**config.mk**
```make
export PLATFORM = asap7
export DESIGN_NAME = addr_ctrl_pipe
export DESIGN_NICKNAME = d
export VERILOG_FILES = /design/src/rtl/addr_ctrl_pipe.sv
export SDC_FILE = /design/constraint.sdc
export NUM_CORES = 1
export LEC_CHECK = 0
export ABC_AREA = 1
export BUFFER_PORTS_ARGS = -buffer_cell BUFx2_ASAP7_75t_R
export CORE_ASPECT_RATIO = 0.75
export CORE_UTILIZATION = 54
export CORNER = BC
export CTS_CLUSTER_SIZE = 30
export DETAILED_ROUTE_END_ITERATION = 7
export GPL_TIMING_DRIVEN = 0
export PLACE_DENSITY = 0.8
export SLEW_MARGIN = 20
export SYNTH_ARGS = -nofsm -noshare
export SYNTH_HDL_FRONTEND = slang
export SYNTH_SLANG_ARGS = --single-unit
```
**constraint.sdc**
```tcl
# times in ps, capacitances in fF
create_clock -name clk -period 140 [get_ports clk]
set_input_delay 14 -clock clk [delete_from_list [all_inputs] [get_ports clk]]
set_output_delay 14 -clock clk [all_outputs]
set_load 1 [all_outputs]
```
**src/rtl/addr_ctrl_pipe.sv**
```systemverilog
// Address controller: selects one of NSRC sources or steps an internal pointer, then
// delays the result through a DEPTH-stage pipeline with valid and wrap tracking.
module addr_ctrl_pipe #(
  parameter int unsigned AW    = 4,
  parameter int unsigned NSRC  = 2,
  parameter int unsigned DEPTH = 2,
  parameter int unsigned STEP  = 1,
  localparam int unsigned SELW = $clog2(NSRC)
) (
  input  logic               clk,
  input  logic               rst_n,
  input  logic [NSRC*AW-1:0] src,
  input  logic [SELW-1:0]    sel,
  input  logic [1:0]         mode,
  input  logic               cmd_vld,
  input  logic               en,
  output logic [AW-1:0]      addr,
  output logic               addr_vld,
  output logic               wrap
);

  localparam logic [AW:0] StepExt = (AW+1)'(STEP);

  // Stage 0 of these arrays is the pointer itself; stage DEPTH-1 drives the outputs.
  logic [AW-1:0]    addr_q [DEPTH];
  logic [DEPTH-1:0] vld_q;
  logic [DEPTH-1:0] wrap_q;

  logic [AW-1:0] load_val;
  logic [AW:0]   sum;
  logic [AW:0]   diff;
  logic [AW-1:0] ptr_d;
  logic          wrap_d;

  always_comb begin
    // Out-of-range select falls through to zero.
    load_val = '0;
    for (int i = 0; i < int'(NSRC); i++) begin
      if (sel == SELW'(i)) load_val = src[i*AW +: AW];
    end
    sum    = {1'b0, addr_q[0]} + StepExt;
    diff   = {1'b0, addr_q[0]} - StepExt;
    ptr_d  = addr_q[0];
    wrap_d = 1'b0;
    if (cmd_vld) begin
      case (mode)
        2'b00: ptr_d = load_val;
        2'b01: begin
          ptr_d  = sum[AW-1:0];
          wrap_d = sum[AW];
        end
        2'b10: begin
          ptr_d  = diff[AW-1:0];
          wrap_d = diff[AW];
        end
        default: ptr_d = addr_q[0];
      endcase
    end
  end

  always_ff @(posedge clk or negedge rst_n) begin
    if (!rst_n) begin
      for (int i = 0; i < int'(DEPTH); i++) addr_q[i] <= '0;
      vld_q  <= '0;
      wrap_q <= '0;
    end else if (en) begin
      addr_q[0] <= ptr_d;
      vld_q[0]  <= cmd_vld;
      wrap_q[0] <= wrap_d;
      for (int i = 1; i < int'(DEPTH); i++) begin
        addr_q[i] <= addr_q[i-1];
        vld_q[i]  <= vld_q[i-1];
        wrap_q[i] <= wrap_q[i-1];
      end
    end
  end

  assign addr     = addr_q[DEPTH-1];
  assign addr_vld = vld_q[DEPTH-1];
  assign wrap     = wrap_q[DEPTH-1];

endmodule

```
**asap7_excerpts/config.mk**
```make
# Some lines of asap7/config.mk
# A value set with ?= is a default, which the design's own settings replace.
export DONT_USE_CELLS          = *x1p*_ASAP7* *xp*_ASAP7*
export DONT_USE_CELLS          += SDF* ICG*
export IO_PLACER_H             ?= M4
export IO_PLACER_V             ?= M5
export PLACE_DENSITY ?= 0.60
export MIN_ROUTING_LAYER       ?= M2
export MIN_CLK_ROUTING_LAYER   ?= M4
export MAX_ROUTING_LAYER       ?= M7
```
**asap7_excerpts/tech.lef**
```lef
# Some lines of asap7/lef/asap7_tech_1x_201209.lef
LAYER M2
  TYPE ROUTING ;
  DIRECTION HORIZONTAL ;
  WIDTH 0.018 ;
  PITCH 0.045 0.036 ;
END M2
LAYER M3
  TYPE ROUTING ;
  DIRECTION VERTICAL ;
  PITCH 0.036 ;
  WIDTH 0.018 ;
END M3
LAYER M4
  TYPE ROUTING ;
  DIRECTION HORIZONTAL ;
  PITCH 0.048 ;
  WIDTH 0.024 ;
END M4
LAYER M5
  TYPE ROUTING ;
  DIRECTION VERTICAL ;
  PITCH 0.048 ;
  WIDTH 0.024 ;
END M5
LAYER M6
  TYPE ROUTING ;
  DIRECTION HORIZONTAL ;
  PITCH 0.064 ;
  WIDTH 0.032 ;
END M6
LAYER M7
  TYPE ROUTING ;
  DIRECTION VERTICAL ;
  PITCH 0.064 ;
  WIDTH 0.032 ;
  TYPE ROUTING ;
  DIRECTION VERTICAL ;
END M7
# Some lines of asap7/lef/asap7sc7p5t_28_R_1x_220121a.lef
SITE asap7sc7p5t
  CLASS CORE ;
  SIZE 0.054 BY 0.270 ;
END asap7sc7p5t
```
**asap7_excerpts/setRC.tcl**
```tcl
# Some lines of asap7/setRC.tcl
# Resistance in kohm and capacitance in fF, per um of wire. Final timing uses extracted values instead.
set_layer_rc -layer M2 -resistance 4.62311E-02 -capacitance 1.84542E-01
set_layer_rc -layer M3 -resistance 3.63251E-02 -capacitance 1.53955E-01
set_layer_rc -layer M4 -resistance 2.03083E-02 -capacitance 1.89434E-01
set_layer_rc -layer M5 -resistance 1.93005E-02 -capacitance 1.71593E-01
set_layer_rc -layer M6 -resistance 1.18619E-02 -capacitance 1.76146E-01
set_layer_rc -layer M7 -resistance 1.25311E-02 -capacitance 1.47030E-01
set_wire_rc -signal -resistance 3.23151E-02 -capacitance 1.73323E-01
set_wire_rc -clock -resistance 5.13971E-02 -capacitance 1.44549E-01
```
**asap7_excerpts/cells.lib**
```liberty
/* Excerpt of the cell library that the flow read, with its values unchanged. It holds, for a
   selection of cell families, the type with the most total area after synthesis (run 1). It also
   covers part of the worst setup path after layout (run 1). Delay tables are given for some arcs of
   that path. Units and nominal conditions, the same in each file, are given once. Other cells,
   attributes and tables are omitted. */
/* asap7/lib/NLDM/asap7sc7p5t_AO_RVT_FF_nldm_211120.lib.gz */
library (asap7sc7p5t_AO_RVT_FF_nldm_211120) {
  delay_model : table_lookup;
  capacitive_load_unit (1,ff);
  leakage_power_unit : "1pW";
  time_unit : "1ps";
  voltage_unit : "1V";
  nom_temperature : 0;
  nom_voltage : 0.77;
  operating_conditions (PVT_0P77V_0C) {
    process : 1;
    temperature : 0;
    voltage : 0.77;
  }
  cell (AOI21x1_ASAP7_75t_R) {
    area : 0.11664;
    leakage_power () {
      value : 80.7926;
    }
    pin (Y) {
      direction : output;
      function : "(!A1 * !B) + (!A2 * !B)";
    }
    pin (A1) {
      direction : input;
      capacitance : 1.23979;
    }
    pin (A2) {
      direction : input;
      capacitance : 1.08977;
    }
    pin (B) {
      direction : input;
      capacitance : 1.24162;
    }
  }
}
/* asap7/lib/NLDM/asap7sc7p5t_INVBUF_RVT_FF_nldm_220122.lib.gz */
library (asap7sc7p5t_INVBUF_RVT_FF_nldm_211120) {
  cell (INVx1_ASAP7_75t_R) {
    area : 0.04374;
    leakage_power () {
      value : 32.6162;
    }
    pin (Y) {
      direction : output;
      function : "!A";
    }
    pin (A) {
      direction : input;
      capacitance : 0.683716;
    }
  }
}
/* asap7/lib/NLDM/asap7sc7p5t_OA_RVT_FF_nldm_211120.lib.gz */
library (asap7sc7p5t_OA_RVT_FF_nldm_211120) {
  lu_table_template (delay_template_7x7_x1) {
    variable_1 : input_net_transition;
    variable_2 : total_output_net_capacitance;
  }
  cell (OAI21x1_ASAP7_75t_R) {
    area : 0.11664;
    pin (Y) {
      direction : output;
      function : "(!A1 * !A2) + (!B)";
      timing () {
        related_pin : "A2";
        timing_sense : negative_unate;
        timing_type : combinational;
        cell_fall (delay_template_7x7_x1) {
          index_1 ("5, 10, 20, 40, 80, 160, 320");
          index_2 ("0.72, 1.44, 2.88, 5.76, 11.52, 23.04, 46.08");
          values ( \
            "6.1407, 7.62529, 10.5357, 16.291, 27.7669, 50.6991, 96.5487", \
            "7.03989, 8.62288, 11.5487, 17.3292, 28.7951, 51.7664, 97.5718", \
            "8.36556, 10.1542, 13.3661, 19.3591, 30.8321, 53.7934, 99.5353", \
            "10.1684, 12.3779, 16.1787, 22.8269, 34.9538, 57.8568, 103.512", \
            "12.2802, 15.118, 19.957, 28.0669, 41.8763, 65.9036, 111.606", \
            "14.4928, 18.3007, 24.6923, 35.2034, 52.0272, 79.6169, 127.832", \
            "16.2646, 21.3055, 29.7408, 43.5864, 65.4117, 99.0525, 155.253" \
          );
        }
      }
    }
    pin (A1) {
      direction : input;
      capacitance : 1.23921;
    }
    pin (A2) {
      direction : input;
      capacitance : 1.07892;
    }
    pin (B) {
      direction : input;
      capacitance : 1.37889;
    }
  }
}
/* asap7/lib/NLDM/asap7sc7p5t_SIMPLE_RVT_FF_nldm_211120.lib.gz */
library (asap7sc7p5t_SIMPLE_RVT_FF_nldm_250407) {
  lu_table_template (delay_template_7x7) {
    variable_1 : input_net_transition;
    variable_2 : total_output_net_capacitance;
  }
  cell (AND3x1_ASAP7_75t_R) {
    area : 0.08748;
    pin (Y) {
      direction : output;
      function : "(A * B * C)";
      timing () {
        related_pin : "A";
        timing_sense : positive_unate;
        timing_type : combinational;
        cell_rise (delay_template_7x7) {
          index_1 ("5, 10, 20, 40, 80, 160, 320");
          index_2 ("0.72, 1.44, 2.88, 5.76, 11.52, 23.04, 46.08");
          values ( \
            "16.0344, 18.6404, 23.0903, 31.0843, 46.3355, 76.5464, 136.823", \
            "17.3127, 19.9042, 24.3472, 32.3537, 47.6155, 77.8285, 138.107", \
            "19.8466, 22.4517, 26.9087, 34.9106, 50.1874, 80.3965, 140.697", \
            "23.2598, 25.891, 30.4629, 38.6268, 53.9673, 84.1819, 144.492", \
            "28.0943, 30.7526, 35.2763, 43.4149, 58.9087, 89.3045, 149.595", \
            "34.8629, 37.6854, 42.2992, 50.426, 65.7889, 96.2693, 156.899", \
            "44.3464, 47.5245, 52.4611, 60.7998, 76.2058, 106.644, 167.15" \
          );
        }
      }
    }
    pin (A) {
      direction : input;
      capacitance : 0.653322;
    }
    pin (B) {
      direction : input;
      capacitance : 0.612447;
    }
    pin (C) {
      direction : input;
      capacitance : 0.645417;
    }
  }
  cell (NOR2x1_ASAP7_75t_R) {
    area : 0.08748;
    cell_leakage_power : 45.8729;
    leakage_power () {
      value : 45.8729;
    }
    pin (Y) {
      direction : output;
      function : "(!A * !B)";
    }
    pin (A) {
      direction : input;
      capacitance : 1.08944;
    }
    pin (B) {
      direction : input;
      capacitance : 1.10419;
    }
  }
}
/* asap7/lib/NLDM/asap7sc7p5t_SEQ_RVT_FF_nldm_220123.lib */
library (asap7sc7p5t_SEQ_RVT_FF_nldm_220123) {
  cell (DFFASRHQNx1_ASAP7_75t_R) {
    area : 0.37908;
    leakage_power () {
      value : 190.671;
    }
    pin (QN) {
      direction : output;
      function : "IQN";
    }
    pin (CLK) {
      direction : input;
      capacitance : 0.503152;
    }
    pin (D) {
      direction : input;
      capacitance : 0.623429;
    }
    pin (RESETN) {
      direction : input;
      capacitance : 0.802909;
    }
    pin (SETN) {
      direction : input;
      capacitance : 1.16446;
    }
    ff (IQN,IQNN) {
      clear : "!SETN";
      clocked_on : "CLK";
      next_state : "!D";
      preset : "!RESETN";
    }
  }
}
```
Use of the excerpt's cells after synthesis (run 1)

Cells by type:

| cell type                     | count | area of all instances (um2) |
|---|---|---|
| DFFASRHQNx1                   | 12    | 4.549 |
| NOR2x1                        | 14    | 1.225 |
| AOI21x1                       | 10    | 1.166 |
| INVx1                         | 15    | 0.656 |
| OAI21x1                       | 5     | 0.583 |
| AND3x1                        | 2     | 0.175 |
| types not in the excerpt (15) | 49    | 4.768 |
| total                         | 107   | 13.122 |

Cell delays on the worst setup path of the routed design (run 1)

Loads are pin plus wire capacitance. Wire resistance can move a delay away from a plain table lookup.

Path type: register to register
Launch clock arrival: 29.6 ps

Arc by arc:

| cell type   | timing arc | transitions | input wire delay (ps) | input transition (ps) | fanout | load capacitance (fF) | arc delay (ps) | arrival at the output (ps) |
|---|---|---|---|---|---|---|---|---|
| DFFASRHQNx1 | CLK->QN    | rise->fall  | 0.0                   | 15.7                  | 1      | 1.14                  | 41.9           | 71.5 |
| BUFx4f      | A->Y       | fall->fall  | 0.1                   | 17.0                  | 8      | 8.99                  | 20.0           | 91.6 |
| NOR3x1      | A->Y       | fall->rise  | 1.5                   | 16.8                  | 3      | 3.25                  | 16.7           | 109.8 |
| AND3x1      | A->Y       | rise->rise  | 0.4                   | 26.1                  | 1      | 1.63                  | 24.0           | 134.2 |
| OAI21x1     | A2->Y      | rise->fall  | 0.3                   | 15.0                  | 1      | 1.12                  | 8.6            | 143.1 |
| NAND2x1     | B->Y       | fall->rise  | 0.1                   | 10.6                  | 1      | 0.65                  | 7.7            | 150.9 |

Data arrival time: 150.9 ps
Data required time: 157.4 ps
Slack: 6.5 ps

==> results of run 1 <==
==> registers in the layout (all words and copies together), names as in the netlist <==
name / cells
addr_q: 4
vld_q: 2
wrap_q: 2
addr: 4
==> layer usage <==
| layer | global-route usage (%) | part of all wire (%) | up-vias | wire length [um] |
|---|---|---|---|---|
| M1 | - | - | 384 | - |
| M2 | 12.49 | 37 | 466 | 76 |
| M3 | 11.92 | 46 | 49 | 94 |
| M4 | 3.259 | 11 | 18 | 22 |
| M5 | 2.308 | 6.3 | 0 | 13 |
| M6 | 0 | 0 | 0 | 0 |
| M7 | 0 | 0 | - | 0 |
==> cell type report <==
class / instances / area [um^2] / area share, %
sequential: 12 / 4.549 / 27.61
timing repair buffer: 22 / 1.604 / 9.735
multi-input combinational: 65 / 6.780 / 41.15
clock buffer: 4 / 0.3937 / 2.389
tie: 12 / 0.5249 / 3.186
tap: 30 / 0.8748 / 5.310
buffer: 8 / 0.7144 / 4.336
inverter: 21 / 1.035 / 6.283
==> worst paths after layout <==
path | cells after the start | from | endpoint | slack, ps
worst max-delay path | 5 | addr_q[5] | wrap_q[0] | 6
worst min-delay path | 4 | cmd_vld | wrap_q[0] | 5
worst max register to register | 5 | addr_q[5] | wrap_q[0] | 6
worst min register to register | 2 | vld_q[0] | vld_q[1] | 49
max in group asynchronous | 3 | rst_n | addr_q[5] | 122
min in group asynchronous | 3 | rst_n | addr_q[4] | 7
==> where the power goes <==
| part | total (mW) | internal, mW | leakage [nW] | switching [mW] |
|---|---|---|---|---|
| sequential | 0.157 | 0.139 | 1.39 | 0.0176 |
| clock | 0.103 | 0.0607 | 0.283 | 0.0426 |
| combinational | 0.213 | 0.0968 | 6.45 | 0.116 |
==> repair_timing <==
action	CTS	global route
setup endpoints to repair	0	0
hold buffers	2	0
endpoints found under the hold margin	12	0
==> cell usage after synthesis <==
cell	count	area, um^2
INVx1	15	0.6561
NOR2x1	14	1.225
DFFASRHQNx1	12	4.549
AO21x1	11	0.9623
AOI21x1	10	1.166
AND2x2	7	0.6124
NAND2x1	6	0.5249
BUFx2	5	0.3645
OAI21x1	5	0.5832
INVx2	4	0.2333
NAND2x2	4	0.5832
NAND3x1	3	0.4811
AND3x1	2	0.1750
INVx3	2	0.1458
AND2x4	1	0.1458
BUFx3	1	0.08748
BUFx4f	1	0.1166
BUFx6f	1	0.1458
NOR3x1	1	0.1604
TIEHIx1	1	0.04374
XOR2x2	1	0.1604
==> per-stage QoR <==
| step | instances | total power, mW |
|---|---|---|
| 2_1_floorplan | 118 | 0.3314 |
| 3_3_place_gp | 168 | 0.3687 |
| 3_5_place_dp | 168 | 0.3712 |
| 4_1_cts | 174 | 0.4754 |
| 5_1_grt | 174 | 0.4913 |
| 6_report | 174 | 0.4732 |
==> critical path, stage by stage, from the launching register on <==
cell and delay [ps]:
DFFASRHQNx1 42, BUFx4f 20, NOR3x1 17, AND3x1 24, OAI21x1 9, NAND2x1 8
==> cell families (layout without fill, tap and decap cells) <==
group                     after synthesis  after routing  share of synthesized area, %
other                                   1             12                        0.3333
xor gates and xnor gates                1              1                         1.222
AOI/OAI and AO/OA                      26             26                         20.67
DFF                                    12             12                         34.67
buffers and inverters                  29             55                         13.33
and+or+nand+nor                        38             38                         29.78
==> flow_summary.yaml, run 1 <==
sta:
  fmax_ghz: 7.490
  tightest_slew_ps: 39.82
  rsz0062_at_grt: "false"
  drv_slew: 0
  min_period_over_period_pct: 95.36
  holdWs_ps: 5.441
  finalSetupViolations: 0
  timing.setup.tns_ps: 0
  setup_slack_ps: 6.495
  relSlewSlack_pct: 87.56
  fin_skew_ps: 1.675
  post-route-min-period_ps: 133.5
  hold_viol: 0
placed_design:
  io_buffers: 20
  place_congestion: 0.4582
  dp_slack_ps: 9.949
  placed_area_um2: 15.94
  hpwl_um: 174.7
run:
  maxCapViolCount: 0
floorplanning:
  die_x_um: 7.692
  core_um2: 22.74
  die_area_um2: 48.22
  die_h_um: 6.269
  io_pins: 21
  rows: 15
  start_util_pct: 57.69
logic_synthesis:
  yosys_warnings: 1
  synth-seq-cells: 12
  netlist_instances: 107
  synthesis.area_um2: 13.12
  synth-seq-area-share_pct: 34.67
  syn_area_per_cell_um2: 0.1226
  synth.distinct_cells: 21
cts:
  cts_max_path_buffers: 2
  tritoncts: "done"
  ctsHtreeMaxLevel: 1
  cts_resized: 0
  cts-root-buf: "BUFx2"
  clock-sinks: 12
  postCtsSetupBuffers: 0
  clkTransAtPathRegs_ps: 17
  cts_made_buffers: 3
  clock_latency_ps: 30
route:
  dr.pass1.iters: 2
  wl_um: 206
  final_antenna_net_count: 0
  drt_iter0_drc: 23
  avgRoutedWirePerCell_um: 1.184
  vias: 917
  via_per_inst: 5.270
  drc: 0
final_layout:
  final_cell_mix: "BUFx2 (30), INVx1 (15), NOR2x1 (14)"
  area_delta_synth_final_pct: 25.56
  drive_gt1_share_pct: 36.81
  final_common_cell: "BUFx2"
  fin_util_pct: 72.44
  nets: 160
  antenna_cells: 0
  fin_area_um2: 16.48
  n_fill_cell: 138
critical_path:
  end_kind: "flip-flop"
  arrival_ps: 151
  worstPathRequired_ps: 157
  cp-start-kind: "flip-flop"
  path_class: "flip-flop to flip-flop"
  crit_fanout: 8
outcome:
  run_status: "completed"
global_routing:
  grt_max_degree: 13
  grt_pass1_wl_um: 371
  grt_use_total_pct: 6.115
  grt-ovfl-total: 0
  grt_pass1_vias: 948
power_and_ir_drop:
  ir_worst_vdd_uv: 11450
  power_density_nw_per_um2: 28720
  leakage_nw: 8.121
min_path:
  hold_path_class: "input pin to flip-flop"
Power figures use the tool's default switching activity.
==> inputs of run 2 (changes only) <==
CORE_UTILIZATION = 45   (was 54)
HOLD_SLACK_MARGIN = 3.0   (was not set)
PLACE_DENSITY = 0.69   (was 0.8)
clock period = 170 ps   (was 140 ps; I/O delays follow)
==> run 2 against run 1 <==
Compared with the run above: global-route usage shrank 1.0 points; largest power group unchanged; combinational power is 18% lower; sequential power shrank 18%; clock skew down 0.16 ps; clock power decreased by 15%; core utilization shrank 14 points; fmax increased by 0.33%; die area up 14%; highest routed layer unchanged; sequential share of layout area fell by 0.19 points; non-clock buffer count is the same; first-iteration DRC count down 26%; final cell count is 2.3% higher.
==> flow_summary.yaml, run 2 (synthesis results as in run 1) <==
final_layout:
  fin_area_um2: 16.59
  drive_gt1_share_pct: 36.81
  fin_util_pct: 58.72
  antenna_cells: 0
  seqCellArea_um2: 4.549
  multiInputGateArea_um2: 6.780
  nets: 160
  final_cell_mix: "BUFx2 (30), INVx1 (15), NOR2x1 (14)"
  layout.cells.non_filler: 178
  area_delta_synth_final_pct: 26.44
  n_fill_cell: 171
  final_common_cell: "BUFx2"
global_routing:
  grt_pass1_vias: 943
  grt_max_degree: 13
  grt_use_total_pct: 5.075
  grt-ovfl-total: 0
  grt_pass1_wl_um: 359
floorplanning:
  die_h_um: 6.676
  rows: 17
  core_um2: 28.26
  io_pins: 21
  die_area_um2: 54.98
  die_x_um: 8.235
  start_util_pct: 46.44
placed_design:
  place_congestion: 0.4568
  placed_area_um2: 16.05
  io_buffers: 20
  hpwl_um: 170.4
  dp.cells: 172
critical_path:
  path_buf_inv: 1
  cp-start-kind: "flip-flop"
  crit_path_cell_trace: "BUFx6f, NOR3x1, AND3x1, OAI21x1, NAND2x1"
  path_class: "flip-flop to flip-flop"
  arrival_ps: 151
  cp_top_family: "simple AND/OR/NAND/NOR gates"
  max_stage_delay_ps: 44
  cpMaxStageDelayCell: "DFFASRHQNx1"
  worstPathRequired_ps: 188
  crit_fanout: 8
  end_kind: "flip-flop"
route:
  final_antenna_net_count: 0
  drc: 0
  drt_iter0_drc: 17
  via_per_inst: 5.140
  dr.pass1.iters: 2
  wl_um: 201
  avgRoutedWirePerCell_um: 1.129
  vias: 915
cts:
  clkTransAtPathRegs_ps: 18
  postCtsSetupBuffers: 0
  tritoncts: "done"
  cts-root-buf: "BUFx2"
  ctsHtreeMaxLevel: 1
  clock-sinks: 12
  cts_made_buffers: 3
  cts_resized: 0
  cts_hold_buf: 2
  clock_latency_ps: 30
  cts_max_path_buffers: 2
sta:
  min_period_over_period_pct: 78.27
  finalSetupViolations: 0
  tightest_slew_ps: 38.98
  relSlewSlack_pct: 87.82
  fmax_ghz: 7.515
  post-route-min-period_ps: 133.1
  drv_slew: 0
  fin_skew_ps: 1.519
  holdWs_ps: 8.399
  timing.setup.tns_ps: 0
  rsz0062_at_grt: "false"
  hold_viol: 0
outcome:
  run_status: "completed"
power_and_ir_drop:
  leakage_nw: 8.121
  ir_worst_vdd_uv: 3881
  power_density_nw_per_um2: 23550
min_path:
  hold_path_class: "input pin to flip-flop"
run:
  maxCapViolCount: 0
-- run 2: cell counts in the layout (fill, tap and decap cells not counted) --
Identical to the previous run, type by type.
-- run 2: worst reg2reg max path: stages, from the launching register on --
cell,delay [ps]
DFFASRHQNx1,44
BUFx6f,19
NOR3x1,19
AND3x1,23
OAI21x1,8
NAND2x1,8
-- run 2: area by class of cell --
class	count	area share [%]
multi-input combinational	65	40.86
sequential	12	27.42
timing repair buffer	22	9.666
inverter	21	6.239
tap	34	5.975
buffer	8	4.306
tie	12	3.163
clock buffer	4	2.373
-- run 2: power by group --
group | total (mW) | switching (mW) | internal (mW)
registers | 0.129 | 0.0145 | 0.115
logic | 0.174 | 0.0944 | 0.0797
clock network | 0.0876 | 0.0375 | 0.0501
total | 0.391 | 0.146 | 0.244
-- run 2: path summary, 6_finish.rpt --
path / slack [ps] / start / to / depth (start not counted)
max reg2reg: 37 / addr_q[4] / wrap_q[0] / 5
max: 37 / addr_q[4] / wrap_q[0] / 5
min reg2reg: 49 / vld_q[0] / vld_q[0] / 2
min in group asynchronous: 9 / rst_n / vld_q[0] / 3
min: 8 / cmd_vld / wrap_q[0] / 4
max in group asynchronous: 150 / rst_n / vld_q[1] / 3
-- run 2: layer usage --
metal | wire (um) | track usage (%) | vias to the layer above
M2 | 78 | 10.38 | 475
M1 | - | - | 384
M3 | 98 | 10.47 | 39
M4 | 12 | 1.208 | 17
M5 | 12 | 2.848 | 0
M7 | 0 | 0 | -
M6 | 0 | 0 | 0
-- run 2: through the flow --
| stage | power [mW] | setup slack [ps] |
|---|---|---|
| after floorplan | 0.2729 | 44.91 |
| after global placement | 0.3036 | 41.01 |
| after detailed placement | 0.3058 | 40.35 |
| after CTS | 0.3913 | 37.30 |
| after global routing | 0.4039 | 32.88 |
| final | 0.3907 | 36.94 |
